==> config.mk <==
export PLATFORM = ihp-sg13g2
export DESIGN_NAME = pulse_run_controller
export DESIGN_NICKNAME = d
export VERILOG_FILES = /design/src/rtl/pulse_run_controller.sv
export SDC_FILE = /design/constraint.sdc
export NUM_CORES = 1
export LEC_CHECK = 0
export BUFFER_PORTS_ARGS = -buffer_cell sg13g2_buf_2
export CELL_PAD_IN_SITES_DETAIL_PLACEMENT = 1
export CELL_PAD_IN_SITES_GLOBAL_PLACEMENT = 2
export CORE_UTILIZATION = 42
export DETAILED_ROUTE_END_ITERATION = 10
export HOLD_SLACK_MARGIN = 0.06
export PLACE_DENSITY_LB_ADDON = 0.08
export RECOVER_POWER = 50
export SLEW_MARGIN = 25
export SYNTH_ARGS = -nofsm -noshare
export SYNTH_HDL_FRONTEND = slang
export SYNTH_SLANG_ARGS = --single-unit
==> constraint.sdc <==
create_clock -name clk_in -period 22 [get_ports clk_in]
set_input_delay 4.4 -clock clk_in [delete_from_list [all_inputs] [get_ports clk_in]]
set_output_delay 4.4 -clock clk_in [all_outputs]
set_load 0.01 [all_outputs]
==> src/rtl/pulse_run_controller.sv <==
// pulse_run_controller: run sequencer, double-buffered duration bank and delayed measurement strobe
module pulse_run_controller #(
    parameter int DUR_W       = 22,
    parameter int CNT_W       = 16,
    parameter int MEAS_DELAY  = 8,
    parameter int DEFAULT_DUR = 1000
) (
    input  logic                clk_in,
    input  logic                rst_in,
    input  logic                cfg_we,
    input  logic [3:0]          cfg_addr,
    input  logic [31:0]         cfg_wdata,
    input  logic                cfg_commit,
    input  logic                start,
    input  logic                abort,
    input  logic [CNT_W-1:0]    repeat_count,
    input  logic                seq_start,
    input  logic                meas_level,
    output logic                pg_enable,
    output logic [16*DUR_W-1:0] pg_dur_flat,
    output logic                busy,
    output logic                done,
    output logic                meas_strobe,
    output logic [CNT_W-1:0]    meas_count,
    output logic                meas_overrun
);
    typedef enum logic [1:0] {IDLE, ARM, RUN, DONE} state_t;
    localparam int DLY_W = $clog2(MEAS_DELAY + 2);

    state_t state_q, state_d;
    logic [DUR_W-1:0] shadow_q [16];
    logic [DUR_W-1:0] active_q [16];
    logic [DUR_W-1:0] wval;
    logic [CNT_W-1:0] rep_q, rep_d, seq_cnt_q, seq_cnt_d, meas_count_q, meas_count_d;
    logic [DLY_W-1:0] dly_q, dly_d;
    logic pending_q, pending_d, pg_enable_q, pg_enable_d, meas_prev_q;
    logic overrun_q, overrun_d, strobe_q, strobe_d;
    logic idle_like, start_ok, seq_last, copy, rise, fire;
    logic unused_wdata;

    assign unused_wdata = ^cfg_wdata[31:DUR_W];

    // State register
    always_ff @(posedge clk_in or posedge rst_in) begin
        if (rst_in) state_q <= IDLE;
        else        state_q <= state_d;
    end

    // Run sequencing: abort dominates, start only honoured from IDLE/DONE
    always_comb begin
        state_d = state_q;
        if (abort) state_d = IDLE;
        else begin
            case (state_q)
                IDLE:    state_d = start ? ARM : IDLE;
                ARM:     state_d = seq_start ? RUN : ARM;
                RUN:     state_d = seq_last ? DONE : RUN;
                DONE:    state_d = start ? ARM : IDLE;
                default: state_d = IDLE;
            endcase
        end
    end

    // Status outputs and active bank flattening
    always_comb begin
        busy         = state_q == ARM || state_q == RUN;
        done         = state_q == DONE;
        pg_enable    = pg_enable_q;
        meas_strobe  = strobe_q;
        meas_count   = meas_count_q;
        meas_overrun = overrun_q;
        pg_dur_flat  = '0;
        for (int k = 0; k < 16; k++) pg_dur_flat[k*DUR_W +: DUR_W] = active_q[k];
    end

    // Next-state for run counters, commit handshake and measurement delay line
    always_comb begin
        wval         = cfg_wdata[DUR_W-1:0] == '0 ? DUR_W'(1) : cfg_wdata[DUR_W-1:0];
        idle_like    = state_q == IDLE || state_q == DONE;
        start_ok     = start && !abort && idle_like;
        seq_last     = state_q == RUN && seq_start && rep_q != '0 && seq_cnt_q == rep_q;
        copy         = pending_q && (idle_like || seq_start);
        rise         = meas_level && !meas_prev_q && state_q == RUN;
        fire         = dly_q == DLY_W'(1) || (rise && dly_q == '0 && MEAS_DELAY == 0);
        pending_d    = cfg_commit || (pending_q && !copy);
        rep_d        = start_ok ? repeat_count : rep_q;
        seq_cnt_d    = start_ok ? '0 :
                       (state_q == ARM && seq_start) ? CNT_W'(1) :
                       (state_q == RUN && seq_start && !seq_last) ? seq_cnt_q + CNT_W'(1) : seq_cnt_q;
        pg_enable_d  = state_d == ARM || state_d == RUN;
        dly_d        = abort ? '0 :
                       (rise && dly_q == '0) ? DLY_W'(MEAS_DELAY) :
                       dly_q != '0 ? dly_q - DLY_W'(1) : dly_q;
        strobe_d     = fire && !abort;
        meas_count_d = start_ok ? '0 :
                       (strobe_d && meas_count_q != '1) ? meas_count_q + CNT_W'(1) : meas_count_q;
        overrun_d    = start_ok ? 1'b0 : overrun_q || (rise && dly_q != '0);
    end

    // Shadow bank takes host writes; active bank copies it when a commit is released
    always_ff @(posedge clk_in or posedge rst_in) begin
        if (rst_in) begin
            for (int k = 0; k < 16; k++) begin
                shadow_q[k] <= DUR_W'(DEFAULT_DUR);
                active_q[k] <= DUR_W'(DEFAULT_DUR);
            end
        end else begin
            if (cfg_we) shadow_q[cfg_addr] <= wval;
            if (copy) active_q <= shadow_q;
        end
    end

    // Control and measurement registers
    always_ff @(posedge clk_in or posedge rst_in) begin
        if (rst_in) begin
            pending_q    <= 1'b0;
            rep_q        <= '0;
            seq_cnt_q    <= '0;
            pg_enable_q  <= 1'b0;
            meas_prev_q  <= 1'b0;
            dly_q        <= '0;
            strobe_q     <= 1'b0;
            meas_count_q <= '0;
            overrun_q    <= 1'b0;
        end else begin
            pending_q    <= pending_d;
            rep_q        <= rep_d;
            seq_cnt_q    <= seq_cnt_d;
            pg_enable_q  <= pg_enable_d;
            meas_prev_q  <= meas_level;
            dly_q        <= dly_d;
            strobe_q     <= strobe_d;
            meas_count_q <= meas_count_d;
            overrun_q    <= overrun_d;
        end
    end
endmodule

==> results of run 1 <==
==> kinds of logic (layout without fill, tap and decap cells) <==
| group | Yosys count | in the layout | share of synthesized area (%) |
|---|---|---|---|
| simple gates | 267 | 267 | 4.213 |
| mux | 610 | 610 | 19.81 |
| xor+xnor | 31 | 31 | 0.8056 |
| flops | 763 | 763 | 66.92 |
| compound gates | 159 | 159 | 2.722 |
| buf+inv | 305 | 939 | 5.528 |
==> layer usage <==
layer	vias to the layer above	part of all wire [%]	GRT usage (%)	routed length [um]
Metal5	-	0	0	0
Metal1	9147	-	-	-
Metal2	8672	50	21.24	58740
Metal4	0	0.61	0.03668	706
Metal3	89	49	16.43	56910
==> cells in the final DEF (no fill, tap or decap), drive strengths merged <==
cell / Yosys / final
dfrbpq: 763 / 763
a21o: 3 / 3
nand2: 40 / 40
mux2: 610 / 610
or3: 7 / 7
buf: 192 / 826
o21ai: 46 / 46
and2: 8 / 8
and4: 9 / 9
and3: 2 / 2
a221oi: 2 / 2
nand3: 12 / 12
xnor2: 9 / 9
a21oi: 107 / 107
nor2b: 8 / 8
or4: 1 / 1
nor4: 14 / 14
or2: 5 / 5
xor2: 22 / 22
nand2b: 5 / 5
nand3b: 8 / 8
nand4: 14 / 14
nor3: 11 / 11
inv: 113 / 113
nor2: 123 / 123
a22oi: 1 / 1
==> critical path, stage by stage <==
cell and delay (ns):
buf_1 0.11, o21ai_1 0.63, buf_1 0.34, buf_1 0.22, buf_1 0.25, buf_1 0.27, buf_1 0.25, buf_1 0.23
buf_1 0.25, mux2_1 0.22
==> flip-flops by register name, indices dropped and copies added, names as in the netlist, 2 cells and up <==
name         flops
seq_cnt_q       16
shadow_q       352
pg_dur_flat    352
meas_count      16
rep_q           16
dly_q            4
state_q          2
==> stage by stage <==
stage	worst slack [ns]	total power (uW)	area (sq um)	instances	util [%]
3_5_place_dp	14.56	3079	59320	2655	44.87
3_3_place_gp	14.58	3067	59320	2655	44.87
5_1_grt	14.78	4302	63780	2769	48.24
6_report	15.06	4155	63780	2769	48.24
2_1_floorplan	4.606	2875	55860	2135	-
4_1_cts	14.98	4235	64490	2769	48.78
==> worst max-delay path by stage <==
| stage | cells past startpoint | from | end |
|---|---|---|---|
| global placement | 10 | seq_start | pg_dur_flat[269]$_DFFE_PP1P_ |
| detailed placement | 10 | seq_start | pg_dur_flat[268]$_DFFE_PP0P_ |
| global route | 10 | seq_start | pg_dur_flat[287]$_DFFE_PP0P_ |
| floorplan | 1 | rst_in | dly_q[0]$_DFFE_PP0P_ |
| finish | 10 | seq_start | pg_dur_flat[268]$_DFFE_PP0P_ |
| CTS | 10 | seq_start | pg_dur_flat[268]$_DFFE_PP0P_ |
==> power breakdown <==
part	internal (uW)	switching, uW	total (uW)
Combinational	255	224	480
Sequential	2350	168	2520
Clock	752	398	1150
==> cell type report <==
cell class / instances / share of cell area, %
sequential: 763 / 58.61
multi-input combinational: 1067 / 24.10
timing repair buffer: 712 / 8.224
clock buffer: 114 / 8.108
inverter: 113 / 0.9644
==> impl_metrics.xml, run 1 <==
<?xml version="1.0" encoding="UTF-8"?>
<metrics>
  <group name="global_routing">
    <metric name="grt_start_max_net_pins" unit="">17</metric>
    <metric name="global_route.overflow_total" unit="">0</metric>
    <metric name="grt_antenna_before_repair" unit="">0</metric>
    <metric name="grt_first_pass_wirelength" unit="mm">169.5</metric>
    <metric name="grt_util_all_layers" unit="%">9.339</metric>
    <metric name="grt_pass1_vias" unit="">20300</metric>
  </group>
  <group name="clock_network">
    <metric name="cts_htree_levels" unit="">4</metric>
    <metric name="hold_buffers" unit="">0</metric>
    <metric name="cts_made_buffers" unit="">113</metric>
    <metric name="cts.reportedPaths.clkPinSlew" unit="ns">0.02</metric>
    <metric name="tritoncts_num_sinks" unit="">763</metric>
    <metric name="worst_skew_pair.late_latency" unit="ns">0.35</metric>
    <metric name="tritoncts" unit="">done</metric>
    <metric name="clk_path_buf_depth" unit="">3</metric>
    <metric name="post_cts.resized_instances" unit="">0</metric>
    <metric name="root_buffer" unit="">buf_16</metric>
    <metric name="cts_setup_buffers" unit="">0</metric>
  </group>
  <group name="critical_path">
    <metric name="cp_max_fo" unit="">8</metric>
    <metric name="critical_path_arrival" unit="ns">7.17</metric>
    <metric name="reg2reg_slack" unit="ns">18.71</metric>
    <metric name="critical_path.reg2reg.endpoint" unit="">pg_dur_flat[268]$_DFFE_PP0P_</metric>
    <metric name="end_kind" unit="">register</metric>
    <metric name="reg2regPathDepth" unit="">10</metric>
    <metric name="crit-reg2reg-launch" unit="">state_q[0]$_DFF_PP0_</metric>
    <metric name="worstPathRequired" unit="ns">22.23</metric>
    <metric name="start_kind" unit="">input pin</metric>
    <metric name="timing.setup.critical_path_class" unit="">in -&gt; reg</metric>
  </group>
  <group name="timing">
    <metric name="skew" unit="ns">0.007107</metric>
    <metric name="rsz0062_at_grt" unit="">no</metric>
    <metric name="holdWs" unit="ns">0.2815</metric>
    <metric name="achievable-frequency" unit="MHz">144.0</metric>
    <metric name="layout_worst_path_cycle_share" unit="%">31.56</metric>
    <metric name="finalSetupViolCount" unit="">0</metric>
    <metric name="tightest_slew" unit="ns">0.9155</metric>
    <metric name="fanout_violations" unit="">1</metric>
    <metric name="slew_viol_final" unit="">0</metric>
    <metric name="slew_headroom" unit="%">63.49</metric>
    <metric name="hold_violation_count_in_the_final_report" unit="">0</metric>
    <metric name="final.setup.tns" unit="ns">0</metric>
    <metric name="layout_min_cycle_time" unit="ns">6.944</metric>
  </group>
  <group name="drt">
    <metric name="antenna_violating_nets_post_route" unit="">0</metric>
    <metric name="detail_route.drc_violations" unit="">0</metric>
    <metric name="first_iter_violations" unit="">607</metric>
    <metric name="totalWireLength" unit="mm">116.3</metric>
    <metric name="total_via_count_in_the_routed_design" unit="">17910</metric>
    <metric name="dr.pass1.iters" unit="">4</metric>
    <metric name="drt-wirelength-per-cell" unit="um">42.02</metric>
    <metric name="vias_per_cell" unit="">6.467</metric>
  </group>
  <group name="yosys">
    <metric name="synth.avg_cell_area" unit="sq um">26.16</metric>
    <metric name="post_synth_inst_count" unit="">2135</metric>
    <metric name="synth.most_common_cell" unit="">dfrbpq_1</metric>
    <metric name="syn-cell-area" unit="sq mm">0.05586</metric>
    <metric name="ys_seq_elements" unit="">763</metric>
    <metric name="postSynthNetCount" unit="">2195</metric>
    <metric name="dominantRegCellSynth" unit="">dfrbpq_1</metric>
    <metric name="synth-seq-area-share" unit="%">66.92</metric>
    <metric name="yosys-top-cells-count" unit="">dfrbpq_1 (763), mux2_1 (610), nor2_1 (121), inv_1 (113), a21oi_1 (97)</metric>
    <metric name="synth_largest_type_area_fraction" unit="%">66.92</metric>
    <metric name="yosysUniqueCellTypes" unit="">34</metric>
    <metric name="synth_warnings" unit="">1</metric>
    <metric name="synth_top_cell_by_area" unit="">dfrbpq_1</metric>
    <metric name="netlist_top_cells_area" unit="">dfrbpq_1 (67%), mux2_1 (20%), buf_8 (1.9%), a21oi_1 (1.6%), nor2_1 (1.6%)</metric>
  </group>
  <group name="pwr">
    <metric name="pwr_density_cell" unit="mW/mm^2">65.15</metric>
    <metric name="p_leak" unit="uW">4.543</metric>
    <metric name="max-vdd-ir-drop" unit="V">0.0006945</metric>
  </group>
  <group name="place">
    <metric name="gp_routability_congestion" unit="">0.5418</metric>
    <metric name="io_buffer_count" unit="">422</metric>
    <metric name="hpwlAfterDp" unit="mm">90.04</metric>
  </group>
  <group name="worst_hold_path">
    <metric name="path_class_of_the_lowest_slack_min_delay_path" unit="">reg -&gt; reg</metric>
    <metric name="timing.hold.worst.start" unit="">shadow_q[163]$_DFFE_PP1P_</metric>
    <metric name="hold_path_end" unit="">shadow_q[163]$_DFFE_PP1P_</metric>
    <metric name="holdPathStages" unit="">2</metric>
  </group>
  <group name="floorplanning">
    <metric name="core_area" unit="sq mm">0.1322</metric>
    <metric name="well_tap_count" unit="">0</metric>
    <metric name="rows" unit="">96</metric>
    <metric name="die_h" unit="um">399.7</metric>
    <metric name="die_area" unit="sq mm">0.1597</metric>
    <metric name="initial_core_util" unit="%">42.25</metric>
    <metric name="ioPinCount" unit="">433</metric>
    <metric name="chipWidth" unit="um">399.7</metric>
  </group>
  <group name="status">
    <metric name="run_status" unit="">finished, violations left</metric>
    <metric name="violations" unit="">fanout limit</metric>
  </group>
  <group name="cells_and_area">
    <metric name="post_route_cells_drive_above_1_share" unit="%">6.428</metric>
    <metric name="multi_input_area" unit="sq mm">0.01537</metric>
    <metric name="num_antenna_cells" unit="">0</metric>
    <metric name="register_area" unit="sq mm">0.03738</metric>
    <metric name="num-nets-final" unit="">2830</metric>
    <metric name="final.fill_count" unit="">7852</metric>
    <metric name="flow.area_growth_from_synthesis" unit="%">14.18</metric>
  </group>
  <group name="run">
    <metric name="maxCapViolCount" unit="">0</metric>
  </group>
</metrics>
(Power assumes the default switching activity.)
==> run 2, diff against run 1 <==
- CORE_UTILIZATION: 42 -> 38
- clock period: 22 -> 6.32 ns (I/O delays scaled with it)
==> impl_metrics.xml, run 2 (synthesis results as in run 1) <==
<?xml version="1.0" encoding="UTF-8"?>
<metrics>
  <group name="clock_network">
    <metric name="cts_made_buffers" unit="">113</metric>
    <metric name="cts_htree_levels" unit="">4</metric>
    <metric name="tritoncts_num_sinks" unit="">763</metric>
    <metric name="root_buffer" unit="">buf_16</metric>
    <metric name="cts.reportedPaths.clkPinSlew" unit="ns">0.02</metric>
    <metric name="worst_skew_pair.late_latency" unit="ns">0.35</metric>
    <metric name="hold_buffers" unit="">0</metric>
    <metric name="tritoncts" unit="">done</metric>
    <metric name="cts_setup_buffers" unit="">0</metric>
    <metric name="clk_path_buf_depth" unit="">3</metric>
    <metric name="post_cts.resized_instances" unit="">0</metric>
  </group>
  <group name="cells_and_area">
    <metric name="mostFrequentLayoutCells" unit="">dfrbpq_1 (763), buf_1 (673), mux2_1 (610)</metric>
    <metric name="final.fill_count" unit="">9021</metric>
    <metric name="flow.area_growth_from_synthesis" unit="%">14.27</metric>
    <metric name="post_route_cells_drive_above_1_share" unit="%">6.491</metric>
    <metric name="leading_cell_type_in_the_layout_fill_and_taps_excluded" unit="">dfrbpq_1</metric>
    <metric name="num_antenna_cells" unit="">0</metric>
    <metric name="num-nets-final" unit="">2834</metric>
  </group>
  <group name="status">
    <metric name="violations" unit="">fanout limit</metric>
    <metric name="run_status" unit="">finished, violations left</metric>
  </group>
  <group name="timing">
    <metric name="rsz0062_at_grt" unit="">no</metric>
    <metric name="fanout_violations" unit="">1</metric>
    <metric name="slew_headroom" unit="%">62.12</metric>
    <metric name="layout_worst_path_cycle_share" unit="%">52.57</metric>
    <metric name="final.setup.tns" unit="ns">0</metric>
    <metric name="skew" unit="ns">0.009578</metric>
    <metric name="holdWs" unit="ns">0.2864</metric>
    <metric name="hold_violation_count_in_the_final_report" unit="">0</metric>
    <metric name="tightest_slew" unit="ns">0.9498</metric>
    <metric name="layout_min_cycle_time" unit="ns">3.322</metric>
    <metric name="slew_viol_final" unit="">0</metric>
    <metric name="finalSetupViolCount" unit="">0</metric>
    <metric name="achievable-frequency" unit="MHz">301.0</metric>
  </group>
  <group name="place">
    <metric name="gp_routability_congestion" unit="">0.5425</metric>
    <metric name="io_buffer_count" unit="">422</metric>
    <metric name="hpwlAfterDp" unit="mm">92.44</metric>
  </group>
  <group name="worst_hold_path">
    <metric name="hold_path_end" unit="">shadow_q[5]$_DFFE_PP1P_</metric>
    <metric name="path_class_of_the_lowest_slack_min_delay_path" unit="">reg -&gt; reg</metric>
    <metric name="holdPathStages" unit="">2</metric>
    <metric name="timing.hold.worst.start" unit="">shadow_q[5]$_DFFE_PP1P_</metric>
  </group>
  <group name="critical_path">
    <metric name="timing.critical_path.cells" unit="">buf_1 -&gt; o21ai_1 -&gt; buf_1 -&gt; buf_1 -&gt; buf_1 -&gt; buf_1 -&gt; mux2_1</metric>
    <metric name="critical_path.most_common_cell" unit="">buf_1</metric>
    <metric name="critical_path_arrival" unit="ns">3.55</metric>
    <metric name="end_kind" unit="">register</metric>
    <metric name="critical_path.reg2reg.endpoint" unit="">pg_dur_flat[173]$_DFFE_PP0P_</metric>
    <metric name="reg2reg_slack" unit="ns">3.54</metric>
    <metric name="reg2regPathDepth" unit="">7</metric>
    <metric name="crit_path_top_delay_cell" unit="">o21ai_1</metric>
    <metric name="timing.setup.critical_path_class" unit="">in -&gt; reg</metric>
    <metric name="path_buf_inv" unit="">5</metric>
    <metric name="cp_max_fo" unit="">8</metric>
    <metric name="crit-reg2reg-launch" unit="">state_q[0]$_DFF_PP0_</metric>
    <metric name="worstPathRequired" unit="ns">6.55</metric>
    <metric name="critical_path.max_stage_delay" unit="ns">0.75</metric>
    <metric name="start_kind" unit="">input pin</metric>
    <metric name="cpLargestDelayFamily" unit="">buffers and inverters</metric>
  </group>
  <group name="pwr">
    <metric name="overall_power_after_layout" unit="uW">14470</metric>
    <metric name="p_leak" unit="uW">5.403</metric>
    <metric name="pwr_density_cell" unit="mW/mm^2">226.7</metric>
    <metric name="max-vdd-ir-drop" unit="V">0.001964</metric>
  </group>
  <group name="global_routing">
    <metric name="global_route.overflow_total" unit="">0</metric>
    <metric name="grt_start_max_net_pins" unit="">17</metric>
    <metric name="grt_antenna_before_repair" unit="">0</metric>
    <metric name="grt_pass1_vias" unit="">20410</metric>
    <metric name="grt_first_pass_wirelength" unit="mm">174.5</metric>
    <metric name="grt_util_all_layers" unit="%">8.811</metric>
  </group>
  <group name="drt">
    <metric name="first_iter_violations" unit="">673</metric>
    <metric name="total_via_count_in_the_routed_design" unit="">17790</metric>
    <metric name="drt-wirelength-per-cell" unit="um">43.42</metric>
    <metric name="antenna_violating_nets_post_route" unit="">0</metric>
    <metric name="totalWireLength" unit="mm">120.4</metric>
    <metric name="dr.pass1.iters" unit="">4</metric>
    <metric name="vias_per_cell" unit="">6.415</metric>
    <metric name="detail_route.drc_violations" unit="">0</metric>
  </group>
  <group name="floorplanning">
    <metric name="core_area" unit="sq mm">0.1462</metric>
    <metric name="die_area" unit="sq mm">0.1751</metric>
    <metric name="rows" unit="">101</metric>
    <metric name="die_h" unit="um">418.4</metric>
    <metric name="well_tap_count" unit="">0</metric>
    <metric name="initial_core_util" unit="%">38.20</metric>
    <metric name="chipWidth" unit="um">418.4</metric>
    <metric name="ioPinCount" unit="">433</metric>
  </group>
  <group name="run">
    <metric name="maxCapViolCount" unit="">0</metric>
  </group>
</metrics>
## run 2: cell count changes in the layout (fill, tap and decap cells not counted)
cell and delta:
nor4_2 +2, buf_1 +4, nor4_1 -2
## run 2: worst max path at each step
stage                     cells after the start                           end      start
final                                         7  pg_dur_flat[173]$_DFFE_PP0P_  seq_start
after floorplan                               1          dly_q[0]$_DFFE_PP0P_     rst_in
after CTS                                     7  pg_dur_flat[173]$_DFFE_PP0P_  seq_start
after global placement                        7  pg_dur_flat[171]$_DFFE_PP0P_  seq_start
after global routing                          7  pg_dur_flat[173]$_DFFE_PP0P_  seq_start
after detailed placement                      7  pg_dur_flat[173]$_DFFE_PP0P_  seq_start
## run 2: layout make-up
| type | instances | area [sq um] | share of cell area [%] |
|---|---|---|---|
| Sequential cell | 763 | 37380 | 58.56 |
| Multi-Input combinational cell | 1067 | 15390 | 24.11 |
| Timing Repair Buffer | 716 | 5274 | 8.263 |
| Clock buffer | 114 | 5171 | 8.101 |
| Inverter | 113 | 615.1 | 0.9636 |
## run 2: worst min-delay path: cells and delay by family, from the launching register on
family / cells / cell delay, ns
AND/OR/NAND/NOR: 1 / 0.04
AO/OA/AOI/OAI: 1 / 0.04
flip-flops: 1 / 0.18
## run 2: report_power, final
group / internal (uW) / switching [uW]
sequential: 8190 / 586
combinational: 889 / 776
clock: 2620 / 1400
total: 11700 / 2760
## run 2: metal layers
metal,vias to the layer above,wire (um),GRT usage (%)
Metal3,39,58910,15.60
Metal2,8562,60820,19.86
Metal5,-,0,0
Metal1,9187,-,-
Metal4,0,679,0.1067
## run 2: per-stage QoR
step / util (%) / instances / cell area (sq um) / setup slack (ns)
after global placement: 40.59 / 2659 / 59360 / 2.571
after floorplan: - / 2135 / 55860 / 1.601
after CTS: 44.13 / 2773 / 64530 / 2.978
after detailed placement: 40.59 / 2659 / 59360 / 2.531
after global routing: 43.65 / 2773 / 63830 / 2.803
final: 43.65 / 2773 / 63830 / 2.998
==> run 3, diff against run 2 <==
- CORE_UTILIZATION: 38 -> 42
- clock period: 6.32 -> 3.35 ns (I/O delays scaled with it)
==> impl_metrics.xml, run 3 (synthesis results as in run 1) <==
<?xml version="1.0" encoding="UTF-8"?>
<metrics>
  <group name="timing">
    <metric name="finalSetupViolCount" unit="">0</metric>
    <metric name="layout_worst_path_cycle_share" unit="%">67.66</metric>
    <metric name="hold_violation_count_in_the_final_report" unit="">0</metric>
    <metric name="holdWs" unit="ns">0.2876</metric>
    <metric name="skew" unit="ns">0.01061</metric>
    <metric name="rsz0062_at_grt" unit="">no</metric>
    <metric name="slew_headroom" unit="%">65.09</metric>
    <metric name="fanout_violations" unit="">1</metric>
    <metric name="tightest_slew" unit="ns">0.8752</metric>
    <metric name="achievable-frequency" unit="MHz">441.2</metric>
    <metric name="layout_min_cycle_time" unit="ns">2.267</metric>
    <metric name="slew_viol_final" unit="">0</metric>
    <metric name="final.setup.tns" unit="ns">0</metric>
  </group>
  <group name="status">
    <metric name="run_status" unit="">finished, violations left</metric>
    <metric name="violations" unit="">fanout limit</metric>
  </group>
  <group name="global_routing">
    <metric name="grt_util_all_layers" unit="%">9.479</metric>
    <metric name="grt_pass1_vias" unit="">20490</metric>
    <metric name="global_route.overflow_total" unit="">0</metric>
    <metric name="grt_start_max_net_pins" unit="">17</metric>
    <metric name="grt_first_pass_wirelength" unit="mm">171.9</metric>
    <metric name="grt_antenna_before_repair" unit="">1</metric>
  </group>
  <group name="place">
    <metric name="hpwlAfterDp" unit="mm">90.72</metric>
    <metric name="place.detailed.instances" unit="">2684</metric>
    <metric name="gp_routability_congestion" unit="">0.5444</metric>
    <metric name="placement.cell_area" unit="sq mm">0.05967</metric>
    <metric name="io_buffer_count" unit="">422</metric>
  </group>
  <group name="floorplanning">
    <metric name="well_tap_count" unit="">0</metric>
    <metric name="ioPinCount" unit="">433</metric>
    <metric name="die_area" unit="sq mm">0.1597</metric>
    <metric name="core_area" unit="sq mm">0.1322</metric>
    <metric name="die_h" unit="um">399.7</metric>
    <metric name="rows" unit="">96</metric>
    <metric name="initial_core_util" unit="%">42.25</metric>
    <metric name="chipWidth" unit="um">399.7</metric>
  </group>
  <group name="drt">
    <metric name="wl_metal2" unit="mm">59.17</metric>
    <metric name="drt-wirelength-per-cell" unit="um">42.06</metric>
    <metric name="detailroute.wirelength.metal4" unit="um">621</metric>
    <metric name="vias_per_cell" unit="">6.417</metric>
    <metric name="wl_metal3" unit="mm">57.88</metric>
    <metric name="antenna_violating_nets_post_route" unit="">0</metric>
    <metric name="total_via_count_in_the_routed_design" unit="">17960</metric>
    <metric name="detail_route.drc_violations" unit="">0</metric>
    <metric name="dr.max_layer_used" unit="">Metal5</metric>
    <metric name="totalWireLength" unit="mm">117.7</metric>
    <metric name="dr.pass1.iters" unit="">4</metric>
    <metric name="first_iter_violations" unit="">647</metric>
  </group>
  <group name="critical_path">
    <metric name="crit-reg2reg-launch" unit="">state_q[0]$_DFF_PP0_</metric>
    <metric name="worstPathRequired" unit="ns">3.58</metric>
    <metric name="reg2regPathDepth" unit="">6</metric>
    <metric name="critical_path.max_stage_delay" unit="ns">0.73</metric>
    <metric name="reg2reg_slack" unit="ns">1.08</metric>
    <metric name="timing.setup.critical_path_class" unit="">reg -&gt; reg</metric>
    <metric name="start_kind" unit="">register</metric>
    <metric name="critical_path.most_common_cell" unit="">buf_1</metric>
    <metric name="critical_path.reg2reg.endpoint" unit="">pg_dur_flat[27]$_DFFE_PP1P_</metric>
    <metric name="timing.critical_path.cells" unit="">xnor2_1 -&gt; o21ai_1 -&gt; buf_8 -&gt; buf_1 -&gt; buf_1 -&gt; mux2_1</metric>
    <metric name="critical_path_arrival" unit="ns">2.49</metric>
    <metric name="end_kind" unit="">register</metric>
    <metric name="crit_path_top_delay_cell" unit="">o21ai_1</metric>
    <metric name="cp_max_fo" unit="">8</metric>
  </group>
  <group name="clock_network">
    <metric name="hold_buffers" unit="">0</metric>
    <metric name="worst_skew_pair.late_latency" unit="ns">0.35</metric>
    <metric name="clk_path_buf_depth" unit="">3</metric>
    <metric name="tritoncts" unit="">done</metric>
    <metric name="cts_setup_buffers" unit="">0</metric>
    <metric name="cts_made_buffers" unit="">113</metric>
    <metric name="root_buffer" unit="">buf_16</metric>
    <metric name="tritoncts_num_sinks" unit="">763</metric>
    <metric name="post_cts.resized_instances" unit="">0</metric>
    <metric name="cts.reportedPaths.clkPinSlew" unit="ns">0.02</metric>
    <metric name="cts_htree_levels" unit="">4</metric>
  </group>
  <group name="cells_and_area">
    <metric name="num_antenna_cells" unit="">0</metric>
    <metric name="post-route-cell-area" unit="sq mm">0.06429</metric>
    <metric name="final.fill_count" unit="">7817</metric>
    <metric name="leading_cell_type_in_the_layout_fill_and_taps_excluded" unit="">dfrbpq_1</metric>
    <metric name="num-nets-final" unit="">2859</metric>
    <metric name="flow.area_growth_from_synthesis" unit="%">15.10</metric>
    <metric name="mostFrequentLayoutCells" unit="">dfrbpq_1 (763), mux2_1 (610), buf_1 (571)</metric>
    <metric name="final-instance-count-excl-fill" unit="">2798</metric>
    <metric name="post_route_cells_drive_above_1_share" unit="%">10.97</metric>
  </group>
  <group name="worst_hold_path">
    <metric name="holdPathStages" unit="">2</metric>
    <metric name="timing.hold.worst.start" unit="">shadow_q[8]$_DFFE_PP1P_</metric>
    <metric name="hold_path_end" unit="">shadow_q[8]$_DFFE_PP1P_</metric>
    <metric name="path_class_of_the_lowest_slack_min_delay_path" unit="">reg -&gt; reg</metric>
  </group>
  <group name="pwr">
    <metric name="max-vdd-ir-drop" unit="V">0.003834</metric>
    <metric name="p_leak" unit="uW">4.524</metric>
    <metric name="pwr_density_cell" unit="mW/mm^2">426.0</metric>
    <metric name="overall_power_after_layout" unit="uW">27390</metric>
  </group>
  <group name="run">
    <metric name="maxCapViolCount" unit="">0</metric>
  </group>
</metrics>
[run 3: cell types whose count changed in the layout (fill, tap and decap cells not counted), sizes merged]
cell	before	now
buf	830	855
[run 3: critical path: cells and delay by family (launching register included)]
family / cells / cell delay (ns)
compound gates: 1 / 0.73
buf+inv: 3 / 0.73
flops: 1 / 0.26
xor+xnor: 1 / 0.21
mux: 1 / 0.21
[run 3: final cells by class]
cell class	count	area (sq um)	share of cell area (%)
sequential	763	37380	58.14
multi-input combinational	1067	15390	23.94
timing repair buffer	741	5735	8.921
clock buffer	114	5171	8.043
inverter	113	615.1	0.9567
[run 3: power by group]
part | switching, uW | total, uW | internal, uW
Sequential | 1120 | 16600 | 15500
Clock | 2620 | 7570 | 4940
Combinational | 1480 | 3250 | 1770
Total | 5220 | 27400 | 22200
[run 3: layer usage]
metal / track usage [%] / vias up
Metal1: - / 9213
Metal2: 21.43 / 8665
Metal3: 16.81 / 76
Metal4: 0 / 2
Metal5: 0 / -
[run 3: worst max-delay path by stage]
stage / startpoint / endpoint / slack, ns
global placement: seq_start / pg_dur_flat[23]$_DFFE_PP0P_ / 0.70
global route: state_q[0]$_DFF_PP0_ / pg_dur_flat[30]$_DFFE_PP1P_ / 0.78
floorplan: rst_in / dly_q[0]$_DFFE_PP0P_ / 0.82
CTS: state_q[0]$_DFF_PP0_ / pg_dur_flat[27]$_DFFE_PP1P_ / 0.94
detailed placement: seq_start / pg_dur_flat[27]$_DFFE_PP1P_ / 0.71
finish: state_q[0]$_DFF_PP0_ / pg_dur_flat[27]$_DFFE_PP1P_ / 1.08
[run 3: stage by stage]
| stage | worst slack [ns] | util [%] |
|---|---|---|
| global placement | 0.6969 | 45.13 |
| finish | 1.083 | 48.63 |
| detailed placement | 0.7130 | 45.13 |
| floorplan | 0.8203 | - |
| global route | 0.7765 | 48.63 |
| CTS | 0.9382 | 49.04 |
